## src/rtl/usb_cmd_decoder_if.sv

```systemverilog
// FTDI byte stream in, register write strobe out; pause_rcv flows back to the FTDI reader.
interface usb_cmd_decoder_if;
  logic [7:0]  rx_data;
  logic        rx_valid;
  logic        pause_rcv;
  logic        wr_stb;
  logic [3:0]  wr_addr;
  logic [15:0] wr_data;

  modport master (output rx_data, rx_valid, input pause_rcv, wr_stb, wr_addr, wr_data);
  modport slave  (input rx_data, rx_valid, output pause_rcv, wr_stb, wr_addr, wr_data);
endinterface

```

## src/rtl/usb_cmd_decoder.sv

```systemverilog
// Parses SYNC/ADDR/DHI/DLO/CSUM frames into 16-bit register writes; wr_stb and reg_q appear the cycle after CSUM.
// Backpressure: pause_rcv is high only in the one-cycle WRITE state, and a byte arriving then is still taken.
module usb_cmd_decoder #(
  parameter int         NREGS   = 4,
  parameter logic [7:0] SYNC    = 8'hA5,
  parameter int         TIMEOUT = 1024
) (
  input  logic                   clk,
  input  logic                   rst,
  usb_cmd_decoder_if.slave       bus,
  output logic [16*NREGS-1:0]    reg_q,
  output logic [7:0]             err_cnt,
  output logic [7:0]             frame_cnt
);

  typedef enum logic [2:0] {
    S_IDLE, S_ADDR, S_DHI, S_DLO, S_CSUM, S_WRITE
  } state_t;

  state_t      state, state_nxt;
  logic [7:0]  addr_q, dhi_q, dlo_q;
  logic [15:0] to_cnt;
  logic        in_frame, timeout, frame_ok, frame_bad;

  always_comb begin
    in_frame  = (state == S_ADDR) || (state == S_DHI) || (state == S_DLO) || (state == S_CSUM);
    timeout   = in_frame && !bus.rx_valid && (to_cnt == 16'(TIMEOUT - 1));
    frame_ok  = (state == S_CSUM) && bus.rx_valid &&
                (bus.rx_data == (addr_q ^ dhi_q ^ dlo_q)) &&
                (addr_q[7:4] == 4'd0) &&
                ({1'b0, addr_q[3:0]} < 5'(NREGS));
    frame_bad = (state == S_CSUM) && bus.rx_valid && !frame_ok;
  end

  always_comb begin
    state_nxt     = state;
    bus.pause_rcv = 1'b0;
    case (state)
      S_IDLE:  if (bus.rx_valid && bus.rx_data == SYNC) state_nxt = S_ADDR;
      S_ADDR:  if (bus.rx_valid) state_nxt = S_DHI;
      S_DHI:   if (bus.rx_valid) state_nxt = S_DLO;
      S_DLO:   if (bus.rx_valid) state_nxt = S_CSUM;
      S_CSUM:  if (bus.rx_valid) state_nxt = frame_ok ? S_WRITE : S_IDLE;
      S_WRITE: begin
        bus.pause_rcv = 1'b1;
        // A SYNC landing on the write cycle starts the next frame without loss.
        state_nxt = (bus.rx_valid && bus.rx_data == SYNC) ? S_ADDR : S_IDLE;
      end
      default: state_nxt = S_IDLE;
    endcase
    if (timeout) state_nxt = S_IDLE;
  end

  always_ff @(posedge clk or posedge rst) begin
    if (rst) begin
      state <= S_IDLE;
      to_cnt <= '0;
      addr_q <= '0;
      dhi_q <= '0;
      dlo_q <= '0;
    end else begin
      state <= state_nxt;
      to_cnt <= (bus.rx_valid || !in_frame) ? 16'd0 : to_cnt + 16'd1;
      if (bus.rx_valid) begin
        if (state == S_ADDR) addr_q <= bus.rx_data;
        if (state == S_DHI)  dhi_q  <= bus.rx_data;
        if (state == S_DLO)  dlo_q  <= bus.rx_data;
      end
    end
  end

  // The write is committed on the edge that enters WRITE, so reg_q, wr_stb and
  // frame_cnt all become visible together during the WRITE cycle.
  always_ff @(posedge clk or posedge rst) begin
    if (rst) begin
      bus.wr_stb  <= 1'b0;
      bus.wr_addr <= '0;
      bus.wr_data <= '0;
      reg_q       <= '0;
      err_cnt     <= '0;
      frame_cnt   <= '0;
    end else begin
      bus.wr_stb <= frame_ok;
      if (frame_ok) begin
        bus.wr_addr <= addr_q[3:0];
        bus.wr_data <= {dhi_q, dlo_q};
        frame_cnt   <= frame_cnt + 8'd1;
        for (int k = 0; k < NREGS; k++) begin
          if (addr_q[3:0] == 4'(k)) reg_q[16*k +: 16] <= {dhi_q, dlo_q};
        end
      end
      if ((frame_bad || timeout) && err_cnt != 8'hFF) err_cnt <= err_cnt + 8'd1;
    end
  end

endmodule

```

## src/flat_wrapper.sv

```systemverilog
// flat-port wrapper written by rule: the top's interface ports become plain ports
module usb_cmd_decoder_flat 
#(
  parameter int         NREGS   = 4,
  parameter logic [7:0] SYNC    = 8'hA5,
  parameter int         TIMEOUT = 1024
)
  (clk, rst, reg_q, err_cnt, frame_cnt, bus_rx_data, bus_rx_valid, bus_pause_rcv, bus_wr_stb, bus_wr_addr, bus_wr_data);
  usb_cmd_decoder_if bus_i ();
  input  logic clk;
  input  logic rst;
  output logic [16*NREGS-1:0] reg_q;
  output logic [7:0] err_cnt;
  output logic [7:0] frame_cnt;
  input wire logic [$bits(bus_i.rx_data)-1:0] bus_rx_data;
  input wire logic [$bits(bus_i.rx_valid)-1:0] bus_rx_valid;
  output wire logic [$bits(bus_i.pause_rcv)-1:0] bus_pause_rcv;
  output wire logic [$bits(bus_i.wr_stb)-1:0] bus_wr_stb;
  output wire logic [$bits(bus_i.wr_addr)-1:0] bus_wr_addr;
  output wire logic [$bits(bus_i.wr_data)-1:0] bus_wr_data;
  assign bus_i.rx_data = bus_rx_data;
  assign bus_i.rx_valid = bus_rx_valid;
  assign bus_pause_rcv = bus_i.pause_rcv;
  assign bus_wr_stb = bus_i.wr_stb;
  assign bus_wr_addr = bus_i.wr_addr;
  assign bus_wr_data = bus_i.wr_data;
  usb_cmd_decoder #(.NREGS(NREGS), .SYNC(SYNC), .TIMEOUT(TIMEOUT)) u_core (.clk(clk), .rst(rst), .bus(bus_i), .reg_q(reg_q), .err_cnt(err_cnt), .frame_cnt(frame_cnt));
endmodule
```

## config.mk

```make
export PLATFORM = asap7
export DESIGN_NAME = usb_cmd_decoder_flat
export DESIGN_NICKNAME = d
export VERILOG_FILES = /design/src/rtl/usb_cmd_decoder_if.sv /design/src/rtl/usb_cmd_decoder.sv /design/src/flat_wrapper.sv
export SDC_FILE = /design/constraint.sdc
export NUM_CORES = 1
export LEC_CHECK = 0
export BUFFER_PORTS_ARGS = -buffer_cell BUFx4_ASAP7_75t_R
export CAP_MARGIN = 10
export CORE_MARGIN = 1.2
export CORE_UTILIZATION = 45
export CORNER = TC
export CTS_BUF_LIST = BUFx16f_ASAP7_75t_R
export DETAILED_ROUTE_END_ITERATION = 10
export PLACE_DENSITY = 0.68
export SYNTH_ARGS = -nofsm -noshare
export SYNTH_HDL_FRONTEND = slang
export SYNTH_SLANG_ARGS = --single-unit
```

## constraint.sdc

```tcl
# times in ps, capacitances in fF
create_clock -name clk -period 595 [get_ports clk]
set_input_delay 178.5 -clock clk [delete_from_list [all_inputs] [get_ports clk]]
set_output_delay 178.5 -clock clk [all_outputs]
set_load 0.5 [all_outputs]
```

# After elaboration in Yosys (flattened, before gate mapping)
# Index checks and enable logic that the tools add are counted.
# W data, S select, Z words.
dict set report classes {
  n_addsub 3
  order_cmp 1
  eq_ne 17
  muxes 11
  n_bitwise 2
  reduce_logical 28
}
# operator n
set op_table {}
lappend op_table {{$mux W3} 7}
lappend op_table {{$pmux W3 S6} 1}
lappend op_table {{$add A16 B1 Y16 const B} 1}
lappend op_table {{$add A8 B1 Y8 const B} 2}
lappend op_table {{$eq A16 B10 Y1 const B} 1}
lappend op_table {{$mux W16} 1}
lappend op_table {{$xor A8 B8 Y8} 2}
lappend op_table {{$reduce_and A2 Y1} 7}
lappend op_table {{$ne A3 B2 Y1 const B} 4}
lappend op_table {{$logic_and A1 B1 Y1} 9}
lappend op_table {{$eq A4 B2 Y1 const B} 2}
lappend op_table {{$eq A8 B8 Y1} 1}
lappend op_table {{$eq A8 B8 Y1 const B} 1}
lappend op_table {{$logic_not A4 Y1} 2}
lappend op_table {{$ne A8 B8 Y1 const B} 1}
lappend op_table {{$eq A3 B2 Y1 const B} 2}
lappend op_table {{$eq A3 B3 Y1 const B} 2}
lappend op_table {{$logic_or A1 B1 Y1} 5}
lappend op_table {{$reduce_and A5 Y1} 1}
lappend op_table {{$eq A4 B1 Y1 const B} 1}
lappend op_table {{$lt A4 B3 Y1 const B} 1}
lappend op_table {{$eq A3 B1 Y1 const B} 1}
lappend op_table {{$logic_not A1 Y1} 3}
lappend op_table {{$logic_not A3 Y1} 1}
lappend op_table {{2 further kinds} 3}
dict set report totals {
  regBits 144
  inputBits 11
  out_inout_bits 102
  wordCells 76
}

# Depth between registers and ports, before layout
# Gate-level depths: netlist of run 1.
dict set report logic_depth {
  word_depth 10
  depth_mapped 10
  mapped_depth_nobuf 6
}

# Worst setup path before layout of run 1
# OpenSTA, ideal clock, no wires.
dict set report synth_path {
  kind {input-to-reg}
  startpoint {in bus_rx_data[5]}
  endpoint {reg u_core.state[0]}
  setup_ps 28.1
  t_arrival_ps 409.2
  required_time_ps 566.9
  setup_slack_ps 157.6
  stages 9
  path_buffers 3
  cell_sequence {XNOR2x2 > XNOR2x2 > OA211x2 > BUFx2 > AND4x1 > BUFx3 > BUFx4f > NOR2x1 > OAI22x1}
}
dict set report synth_between {
  elab_chain_cells 8
  elab_cells_between_ends 13
}
# item line
set synth_rtl {}
lappend synth_rtl {{from (decl)} flat_wrapper.sv:15} ;# input wire logic [$bits(bus_i.rx_data)-1:0] bus_rx_data;
lappend synth_rtl {{$eq A8 B8 Y1} usb_cmd_decoder.sv:29} ;# (bus.rx_data == (addr_q ^ dhi_q ^ dlo_q)) &&
lappend synth_rtl {{$logic_and A1 B1 Y1} usb_cmd_decoder.sv:28} ;# frame_ok = (state == S_CSUM) && bus.rx_valid &&
lappend synth_rtl {{$logic_and A1 B1 Y1} usb_cmd_decoder.sv:29}
lappend synth_rtl {{$logic_and A1 B1 Y1} usb_cmd_decoder.sv:30} ;# (addr_q[7:4] == 4'd0) &&
lappend synth_rtl {{$mux W3 (2 in series)} usb_cmd_decoder.sv:43} ;# S_CSUM: if (bus.rx_valid) state_nxt = frame_ok ? S_WRITE : S_IDLE;
lappend synth_rtl {{$pmux W3 S6} usb_cmd_decoder.sv:38} ;# case (state)
lappend synth_rtl {{$mux W3} usb_cmd_decoder.sv:51} ;# if (timeout) state_nxt = S_IDLE;
lappend synth_rtl {{to (signal assigned)} usb_cmd_decoder.sv:62} ;# state <= state_nxt;
lappend synth_rtl {{to (decl)} usb_cmd_decoder.sv:20} ;# state_t state, state_nxt;
# Parallel ways exist; a longest one is shown, timed or not. The select of a mux whose other input is x is not followed.
# A chain may end at the register's enable or synchronous reset.

# Worst setup path in the final report of run 1
dict set report layout_path {
  startpoint {in bus_rx_data[3]}
  endpoint {reg u_core.frame_cnt[7]}
}
dict set report layout_between {
  elab_chain_cells 4
}
# item line
set layout_rtl {}
lappend layout_rtl {{$eq A8 B8 Y1} usb_cmd_decoder.sv:29}
lappend layout_rtl {{$logic_and A1 B1 Y1} usb_cmd_decoder.sv:28}
lappend layout_rtl {{$logic_and A1 B1 Y1} usb_cmd_decoder.sv:29}
lappend layout_rtl {{$logic_and A1 B1 Y1} usb_cmd_decoder.sv:30}
lappend layout_rtl {{to (signal assigned)} usb_cmd_decoder.sv:87} ;# frame_cnt <= frame_cnt + 8'd1;
lappend layout_rtl {{to (decl)} usb_cmd_decoder.sv:13} ;# output logic [7:0] frame_cnt
# Every way passes these cells.

==> flow_metrics.env, run 1 <==
export IMPL_path_clk_slew_ps=11
export IMPL_io_pins=113
export IMPL_path_delay_family="simple AND/OR/NAND/NOR gates"
export IMPL_route_vias_total=6583
export IMPL_drv_slew=0
export IMPL_gp_congestion=0.554
export IMPL_fillers=1153
export IMPL_setup_tns_ps=0
export IMPL_synth_cells=684
export IMPL_grt_overflow=0
export IMPL_first_global_vias=5995
export IMPL_die_h_microns=17.5
export IMPL_synth_top_cell_area_share_pct=53.4
export IMPL_tritoncts="done"
export IMPL_maxCapViolCount=0
export IMPL_hold_viol_final=0
export IMPL_clock_sinks=144
export IMPL_grt_max_degree=74
export IMPL_grt_first_pass_wirelength_mm=3.12
export IMPL_yosys_area_top_type="DFFASRHQNx1"
export IMPL_dp_hpwl_mm=1.42
export IMPL_power_density_nw_per_um2=7350
export IMPL_fin_skew_ps=7.74
export IMPL_synthTopCellsByArea="DFFASRHQNx1, OA21x2, NAND2x1"
export IMPL_ant_nets=0
export IMPL_finalNetCount=928
export IMPL_cp_cell_sequence="BUFx4 > XNOR2x2 > XNOR2x2 > AND4x1 > AND4x1 > BUFx3 > AND4x1 > XNOR2x2"
export IMPL_worstPathArrival_ps=475
export IMPL_final_cell_mix="DFFASRHQNx1, TIEHIx1, NAND2x1, INVx1, BUFx4"
export IMPL_postCtsSetupBuffers=0
export IMPL_drc=0
export IMPL_startpoint_type="input port"
export IMPL_fin_crit_sh_pct=73.4
export IMPL_min_path_type="reg -> reg"
export IMPL_fin_util_pct=56.9
export IMPL_clockBufferDepth=2
export IMPL_ys_types=31
export IMPL_htree_levels=4
export IMPL_rows=55
export IMPL_route_layer_m2_wl_microns=799
export IMPL_wl_m4_microns=182
export IMPL_cts_buffers_inserted=17
export IMPL_cp_end_kind="flop"
export IMPL_worst_pin_slew_ps=206
export IMPL_wl_m3_microns=988
export IMPL_wl_per_cell_microns=1.94
export IMPL_internal_power_w=0.000597
export IMPL_r2r_start="u_core.dlo_q[3]"
export IMPL_cts_resized=0
export IMPL_die_area_sq_um=305
export IMPL_core_sq_um=223
export IMPL_firstDrtPassIters=4
export IMPL_crit_fanout=19
export IMPL_grtUsageTotal_pct=8.15
export IMPL_setup_violations_final=0
export IMPL_io_buffers=112
export IMPL_drt_initial_drc_count=163
export IMPL_max_stage_delay_ps=47
export IMPL_routed_via_density=6.33
export IMPL_p_comb_share_pct=28.1
export IMPL_holdCritStartpoint="u_core.bus.wr_addr[2]"
export IMPL_die_x_microns=17.5
export IMPL_pwr_share_clk_pct=36.2
export IMPL_status="complete, no violations"
export IMPL_max_freq_mhz=2290
export IMPL_synth_seq_cells=144
export IMPL_worstSkewPairLatency_ps=61
export IMPL_wirelength_mm=2.02
export IMPL_area_growth_pct=24.0
export IMPL_peakVddDrop_uv=3080
export IMPL_grt_setup_unrepaired="false"
export IMPL_worst_setup_path_type="in -> reg"
export IMPL_period_minus_slack_ps=437
export IMPL_seq_area_frac_synth_pct=53.4
export IMPL_holdBufCountCts=0
export IMPL_synth_cell_area_sq_um=102
export IMPL_avgSynthCellArea_sq_um=0.150
export IMPL_p_leak_nw=107
export IMPL_crit_required_ps=633
export IMPL_r2r_slack_ps=187
export IMPL_ys_warn_count=1
export IMPL_p_sw_share_pct=36.0
export IMPL_worstSetupStartpoint="bus_rx_data[3]"
export IMPL_layout_drive_gt1_share_pct=33.9
export IMPL_critPathSlowestCell="AND4x1"
export IMPL_initial_core_util_pct=45.9
export IMPL_critPathBufInv=2
export IMPL_switchingPower_w=0.000336
export IMPL_root_buffer="BUFx16f"
export IMPL_relSlewSlack_pct=35.5
export IMPL_power_share_sequential_pct=35.7
export IMPL_diodes=0
## power groups by stage
stage                     Sequential [W]  Combinational [W]  Clock (W)
after floorplan                 0.000271           0.000302          0
after global placement          0.000338           0.000259          0
after detailed placement        0.000338           0.000260          0
after CTS                       0.000334           0.000262   0.000340
after global routing            0.000338           0.000273   0.000350
final                           0.000333           0.000262   0.000337
## registers in the layout, indices dropped and copies added, names as in the netlist
register and count:
u_core.state 3, u_core.dlo_q 8, u_core.reg_q 64, u_core.bus.wr_stb 1
u_core.bus.wr_data 16, u_core.to_cnt 16, u_core.err_cnt 8, u_core.dhi_q 8
u_core.addr_q 8, u_core.frame_cnt 8, u_core.bus.wr_addr 4
## routing by layer
layer  GRT usage (%)  share of wire (%)  vias to the layer above
M7                 0                  0                        -
M3              16.2                 49                      317
M4              3.26                9.0                       69
M5              1.86                2.5                        0
M1                 -                  -                     2462
M6                 0                  0                        0
M2              18.7                 40                     3735
## area by class of cell
class / count / area (sq um) / share of cell area, %
clock inverter: 15 / 1.36 / 1.07
tie: 144 / 6.30 / 4.97
sequential: 144 / 54.6 / 43.0
timing repair buffer: 119 / 12.2 / 9.59
inverter: 114 / 5.03 / 3.97
tap: 110 / 3.21 / 2.53
multi-input combinational: 377 / 38.8 / 30.6
clock buffer: 17 / 5.45 / 4.30
## synthesized netlist by cell type (all sizes together)
master and instances:
OR2 5, AND5 6, OR3 14, TIEHI 1
AOI22 1, OAI21 4, NAND2 122, BUF 48
INV 114, OA21 111, OR4 13, OA222 1
AOI21 3, DFFASRHQN 144, NOR2 8, OR5 2
OAI22 3, OA211 2, XOR2 9, NAND3 3
XNOR2 28, AO21 2, AND3 23, AND2 7
AND4 10
## path summary, 6_finish.rpt
path | end | cells after the start
worst min-delay path | u_core.bus.wr_addr[2] | 1
worst max-delay path | u_core.frame_cnt[7] | 8
worst min register to register | u_core.bus.wr_addr[2] | 1
worst max register to register | u_core.frame_cnt[7] | 7
max in group asynchronous | u_core.reg_q[41] | 3
min in group asynchronous | u_core.bus.wr_addr[2] | 2
## through the flow
| stage | std cells | setup slack, ps | power (W) | hold WS (ps) | cell area [sq um] |
|---|---|---|---|---|---|
| floorplan | 827 | 26.8 | 0.000572 | 56.4 | 109 |
| finish | 1040 | 158 | 0.000932 | 59.4 | 127 |
| global placement | 1008 | 110 | 0.000597 | 59.9 | 120 |
| detailed placement | 1008 | 105 | 0.000598 | 58.8 | 120 |
| CTS | 1040 | 166 | 0.000936 | 59.4 | 127 |
| global route | 1040 | 158 | 0.000960 | 61.0 | 127 |
## worst reg2reg max path: cells and delay by family, from the launching register on
family	cells	stage delay (ps)
XOR/XNOR	3	107
buffers and inverters	1	41
flip-flops	1	103
AND/OR/NAND/NOR	3	137
## kinds of logic after synthesis
group	count (synthesis)	synth area share (%)
XOR/XNOR	37	5.84
other	1	0.0428
AND/OR/NAND/NOR	213	19.0
AO/OA/AOI/OAI	127	13.0
buffers and inverters	162	8.70
flip-flops	144	53.4
No activity file was read; power rests on OpenSTA's default activity.
==> run 2, diff against run 1 <==
--- a/config.mk
+++ b/config.mk
@@ -12,7 +12,7 @@
 export CORNER = TC
 export CTS_BUF_LIST = BUFx16f_ASAP7_75t_R
 export DETAILED_ROUTE_END_ITERATION = 10
-export PLACE_DENSITY = 0.68
+export PLACE_DENSITY = 0.7
 export SYNTH_ARGS = -nofsm -noshare
 export SYNTH_HDL_FRONTEND = slang
 export SYNTH_SLANG_ARGS = --single-unit
==> constraint.sdc (replaced) <==
# times in ps, capacitances in fF
create_clock -name clk -period 400 [get_ports clk]
set_input_delay 120 -clock clk [delete_from_list [all_inputs] [get_ports clk]]
set_output_delay 120 -clock clk [all_outputs]
set_load 0.5 [all_outputs]
==> run 2 against run 1 <==
Against the previous run: sequential power grew 23%; clock power grew 49%; sequential share of layout area shrank 1.3 points; largest cell class unchanged; highest routed layer unchanged.
==> flow_metrics.env, run 2 (same netlist as run 1, synthesis figures left out) <==
export IMPL_worst_pin_slew_ps=143
export IMPL_grt_overflow=0
export IMPL_clockBufferDepth=2
export IMPL_route_vias_total=6797
export IMPL_hold_depth=1
export IMPL_die_area_sq_um=305
export IMPL_holdCritStartpoint="u_core.bus.wr_addr[2]"
export IMPL_reg2reg_depth=6
export IMPL_drv_slew=0
export IMPL_tritoncts="done"
export IMPL_final_cell_mix="DFFASRHQNx1, TIEHIx1, NAND2x1, INVx1, BUFx4"
export IMPL_internal_power_w=0.000923
export IMPL_first_global_vias=6256
export IMPL_r2r_start="u_core.to_cnt[4]"
export IMPL_p_leak_nw=114
export IMPL_critPathBufInv=0
export IMPL_route_layer_m2_wl_microns=778
export IMPL_ant_nets=0
export IMPL_crit_required_ps=437
export IMPL_rows=55
export IMPL_area_growth_pct=27.8
export IMPL_crit_fanout=6
export IMPL_power_density_nw_per_um2=11000
export IMPL_io_buffers=112
export IMPL_dp_hpwl_mm=1.48
export IMPL_worstSkewPairLatency_ps=60
export IMPL_stdcell_count=1078
export IMPL_layout_drive_gt1_share_pct=36.4
export IMPL_period_minus_slack_ps=365
export IMPL_fin_util_pct=58.6
export IMPL_wirelength_mm=2.02
export IMPL_wl_m3_microns=965
export IMPL_die_h_microns=17.5
export IMPL_cts_resized=0
export IMPL_top_regs="u_core.reg_q x64, u_core.bus.wr_data x16, u_core.to_cnt x16"
export IMPL_maxCapViolCount=0
export IMPL_fillers=1181
export IMPL_fin_crit_sh_pct=91.3
export IMPL_initial_core_util_pct=45.9
export IMPL_dp_cells=1046
export IMPL_path_delay_family="simple AND/OR/NAND/NOR gates"
export IMPL_grtUsageTotal_pct=8.31
export IMPL_routed_via_density=6.31
export IMPL_diodes=0
export IMPL_htree_levels=4
export IMPL_worst_setup_path_type="reg -> reg"
export IMPL_p_comb_share_pct=36.2
export IMPL_drt_initial_drc_count=191
export IMPL_power_share_sequential_pct=28.6
export IMPL_reg2reg_to="u_core.err_cnt[4]"
export IMPL_r2r_slack_ps=35
export IMPL_io_pins=113
export IMPL_path_clk_slew_ps=11
export IMPL_wl_per_cell_microns=1.87
export IMPL_max_freq_mhz=2740
export IMPL_grt_first_pass_wirelength_mm=3.20
export IMPL_status="complete, no violations"
export IMPL_setup_violations_final=0
export IMPL_startpoint_type="flop"
export IMPL_root_buffer="BUFx16f"
export IMPL_min_path_type="reg -> reg"
export IMPL_gp_congestion=0.572
export IMPL_cp_end_kind="flop"
export IMPL_pwr_share_clk_pct=35.1
export IMPL_hold_end="u_core.bus.wr_addr[2]"
export IMPL_max_stage_delay_ps=70
export IMPL_hold_viol_final=0
export IMPL_fin_skew_ps=6.73
export IMPL_worstPathArrival_ps=402
export IMPL_cp_cell_sequence="OR4x2 > OR4x1 > OR4x2 > AO21x2 > OR4x1 > XNOR2x1"
export IMPL_postCtsSetupBuffers=0
export IMPL_totalPowerFinal_w=0.00143
export IMPL_firstDrtPassIters=4
export IMPL_largest_reg_flops=64
export IMPL_core_sq_um=223
export IMPL_critPathSlowestCell="DFFASRHQNx1"
export IMPL_holdBufCountCts=0
export IMPL_grt_max_degree=67
export IMPL_finalNetCount=966
export IMPL_grt_setup_unrepaired="false"
export IMPL_switchingPower_w=0.000508
export IMPL_wl_m4_microns=220
export IMPL_largest_register="u_core.reg_q"
export IMPL_clock_sinks=144
export IMPL_die_x_microns=17.5
export IMPL_peakVddDrop_uv=4570
export IMPL_p_sw_share_pct=35.5
export IMPL_cts_buffers_inserted=17
export IMPL_drc=0
export IMPL_relSlewSlack_pct=55.3
[run 2: final cells by class]
| cell class | instances | area, sq um | share of cell area [%] |
|---|---|---|---|
| flip-flops and latches | 144 | 54.6 | 41.8 |
| multi-input cells | 377 | 38.8 | 29.7 |
| repair buffers | 157 | 16.0 | 12.2 |
| tie cells | 144 | 6.30 | 4.82 |
| clock buffers | 17 | 5.45 | 4.17 |
| inverters | 114 | 5.03 | 3.85 |
| well taps | 110 | 3.21 | 2.45 |
| clock inverters | 15 | 1.39 | 1.06 |
[run 2: through the flow]
step / instance area (sq um) / setup slack (ps) / hold WS, ps / TNS (ps)
floorplan: 109 / 21.1 / 56.4 / 0
global placement: 124 / -3.94 / 59.2 / -33.1
detailed placement: 124 / -4.05 / 59.5 / -39.4
CTS: 131 / 35.7 / 60.0 / 0
global route: 131 / 25.1 / 61.3 / 0
finish: 131 / 34.8 / 59.8 / 0
[run 2: power groups by stage]
stage / clock (W) / combinational (W) / sequential, W
floorplan: 0 / 0.000449 / 0.000402
global placement: 0 / 0.000517 / 0.000414
detailed placement: 0 / 0.000516 / 0.000416
CTS: 0.000508 / 0.000520 / 0.000410
global route: 0.000524 / 0.000543 / 0.000414
finish: 0.000503 / 0.000519 / 0.000410
[run 2: per-layer routing]
layer	up-vias	global-route usage, %	share of wire [%]
M6	0	0	0
M5	0	2.42	2.8
M1	2540	-	-
M3	391	16.0	48
M7	-	0	0
M4	62	2.73	11
M2	3804	19.8	39
[run 2: worst max path at each step]
stage / slack (ps) / end / start / cells after the start
global placement: -4 / u_core.frame_cnt[7] / bus_rx_data[1] / 8
CTS: 36 / u_core.err_cnt[5] / u_core.to_cnt[4] / 6
global route: 25 / u_core.err_cnt[5] / u_core.to_cnt[0] / 6
floorplan: 21 / u_core.state[0] / bus_rx_data[5] / 9
detailed placement: -4 / u_core.frame_cnt[7] / bus_rx_data[1] / 8
finish: 35 / u_core.err_cnt[4] / u_core.to_cnt[4] / 6
==> run 3, diff against run 2 <==
--- a/config.mk
+++ b/config.mk
@@ -12,7 +12,7 @@
 export CORNER = TC
 export CTS_BUF_LIST = BUFx16f_ASAP7_75t_R
 export DETAILED_ROUTE_END_ITERATION = 10
-export PLACE_DENSITY = 0.7
+export PLACE_DENSITY_LB_ADDON = 0.3
 export SYNTH_ARGS = -nofsm -noshare
 export SYNTH_HDL_FRONTEND = slang
 export SYNTH_SLANG_ARGS = --single-unit
==> run 3 against run 2 <==
Against the previous run: hold slack got worse by 0.99 ps; clock power increased by 3%; final area increased by 0.42%; critical endpoint is now u_core.err_cnt[5]; cell count about the same; worst setup slack got worse by 2.5 ps; first-iteration DRC count decreased by 24%; non-clock buffer count decreased by 1; largest cell class unchanged; via count increased by 0.65%; highest routed layer unchanged; register-to-register slack got worse by 2 ps; die area unchanged.
==> flow_metrics.env, run 3 (same netlist as run 1, synthesis figures left out) <==
export IMPL_relSlewSlack_pct=54.3
export IMPL_maxCapViolCount=0
export IMPL_final_cell_mix="DFFASRHQNx1, TIEHIx1, NAND2x1, INVx1, BUFx4"
export IMPL_grt_max_degree=46
export IMPL_io_pins=113
export IMPL_layout_drive_gt1_share_pct=36.3
export IMPL_die_area_sq_um=305
export IMPL_tritoncts="done"
export IMPL_grt_first_pass_wirelength_mm=3.15
export IMPL_grtUsageTotal_pct=8.23
export IMPL_io_buffers=112
export IMPL_diodes=0
export IMPL_fin_skew_ps=15.7
export IMPL_initial_core_util_pct=45.9
export IMPL_wl_m4_microns=213
export IMPL_setup_tns_ps=0
export IMPL_htree_levels=4
export IMPL_routed_via_density=6.35
export IMPL_status="complete, no violations"
export IMPL_whs_ps=58.8
export IMPL_critPathSlowestCell="DFFASRHQNx1"
export IMPL_startpoint_type="flop"
export IMPL_p_leak_nw=115
export IMPL_drt_initial_drc_count=146
export IMPL_final_cell_area_sq_um=131
export IMPL_period_minus_slack_ps=368
export IMPL_path_delay_family="simple AND/OR/NAND/NOR gates"
export IMPL_first_global_vias=6123
export IMPL_power_density_nw_per_um2=11000
export IMPL_holdBufCountCts=0
export IMPL_max_stage_delay_ps=69
export IMPL_hold_viol_final=0
export IMPL_drc=0
export IMPL_route_vias_total=6841
export IMPL_worstSkewPairLatency_ps=68
export IMPL_grt_overflow=0
export IMPL_core_sq_um=223
export IMPL_crit_fanout=6
export IMPL_stdcell_count=1077
export IMPL_top_regs="u_core.reg_q x64, u_core.bus.wr_data x16, u_core.to_cnt x16"
export IMPL_die_x_microns=17.5
export IMPL_setup_violations_final=0
export IMPL_max_freq_mhz=2720
export IMPL_multi_input_area_sq_um=38.8
export IMPL_fin_crit_sh_pct=91.9
export IMPL_die_h_microns=17.5
export IMPL_cp_cell_sequence="OR4x2 > OR4x1 > OR4x2 > AO21x2 > OR3x1 > XNOR2x2"
export IMPL_route_layer_m2_wl_microns=784
export IMPL_wl_per_cell_microns=1.87
export IMPL_gp_congestion=0.565
export IMPL_largest_reg_flops=64
export IMPL_wl_m3_microns=966
export IMPL_root_buffer="BUFx16f"
export IMPL_seq_area_sq_um=54.6
export IMPL_wirelength_mm=2.02
export IMPL_worstPathArrival_ps=411
export IMPL_worst_pin_slew_ps=146
export IMPL_min_path_type="reg -> reg"
export IMPL_cts_buffers_inserted=17
export IMPL_largest_register="u_core.reg_q"
export IMPL_drv_slew=0
export IMPL_worst_setup_path_type="reg -> reg"
export IMPL_peakVddDrop_uv=5260
export IMPL_clock_sinks=144
export IMPL_ant_nets=0
export IMPL_grt_setup_unrepaired="false"
export IMPL_clockBufferDepth=2
export IMPL_crit_required_ps=443
export IMPL_dp_cells=1045
export IMPL_cp_end_kind="flop"
export IMPL_totalPowerFinal_w=0.00145
export IMPL_place_area_sq_um=124
export IMPL_path_clk_slew_ps=12
export IMPL_finalNetCount=965
export IMPL_rows=55
export IMPL_dp_hpwl_mm=1.48
export IMPL_fillers=1158
export IMPL_area_growth_pct=28.3
export IMPL_critPathBufInv=0
export IMPL_firstDrtPassIters=4
export IMPL_postCtsSetupBuffers=0
export IMPL_path_common_cell="OR4x2"
export IMPL_cts_resized=0
-- run 3: per-stage QoR --
step                      setup slack (ps)  util, %
final                                 32.3     58.9
after global routing                  27.0     58.9
after CTS                             38.6     58.9
after detailed placement             -4.57     55.6
after global placement               -1.73     55.6
after floorplan                       21.1        -
-- run 3: worst paths after layout --
path / startpoint / endpoint / slack, ps / cells past startpoint
max: u_core.to_cnt[6] / u_core.err_cnt[5] / 32 / 6
min: u_core.frame_cnt[6] / u_core.frame_cnt[6] / 59 / 1
max reg2reg: u_core.to_cnt[6] / u_core.err_cnt[5] / 32 / 6
min reg2reg: u_core.frame_cnt[6] / u_core.frame_cnt[6] / 59 / 1
max in group asynchronous: rst / u_core.reg_q[60] / 208 / 3
min in group asynchronous: rst / u_core.reg_q[6] / 89 / 2
-- run 3: final cells by class --
| cell class | count | share of cell area, % |
|---|---|---|
| repair buffers | 156 | 12.3 |
| multi-input cells | 377 | 29.5 |
| clock inverters | 15 | 1.37 |
| well taps | 110 | 2.44 |
| tie cells | 144 | 4.80 |
| clock buffers | 17 | 4.16 |
| flip-flops and latches | 144 | 41.6 |
| inverters | 114 | 3.83 |
-- run 3: power by group --
| group | total, W | switching (W) | internal, W |
|---|---|---|---|
| Combinational | 0.000518 | 0.000263 | 0.000255 |
| Clock | 0.000519 | 0.000210 | 0.000309 |
| Sequential | 0.000409 | 0.0000458 | 0.000364 |
-- run 3: per-layer routing --
metal / GRT usage (%) / vias up / share of wire (%)
M4: 2.79 / 62 / 11
M5: 2.25 / 0 / 2.6
M2: 19.6 / 3858 / 39
M6: 0 / 0 / 0
M3: 15.9 / 384 / 48
M7: 0 / - / 0
M1: - / 2537 / -
-- run 3: worst register-to-register path, stage by stage (launching register included) --
cell	delay, ps
DFFASRHQNx1	69
OR4x2	57
OR4x1	55
OR4x2	61
AO21x2	39
OR3x1	33
XNOR2x2	29
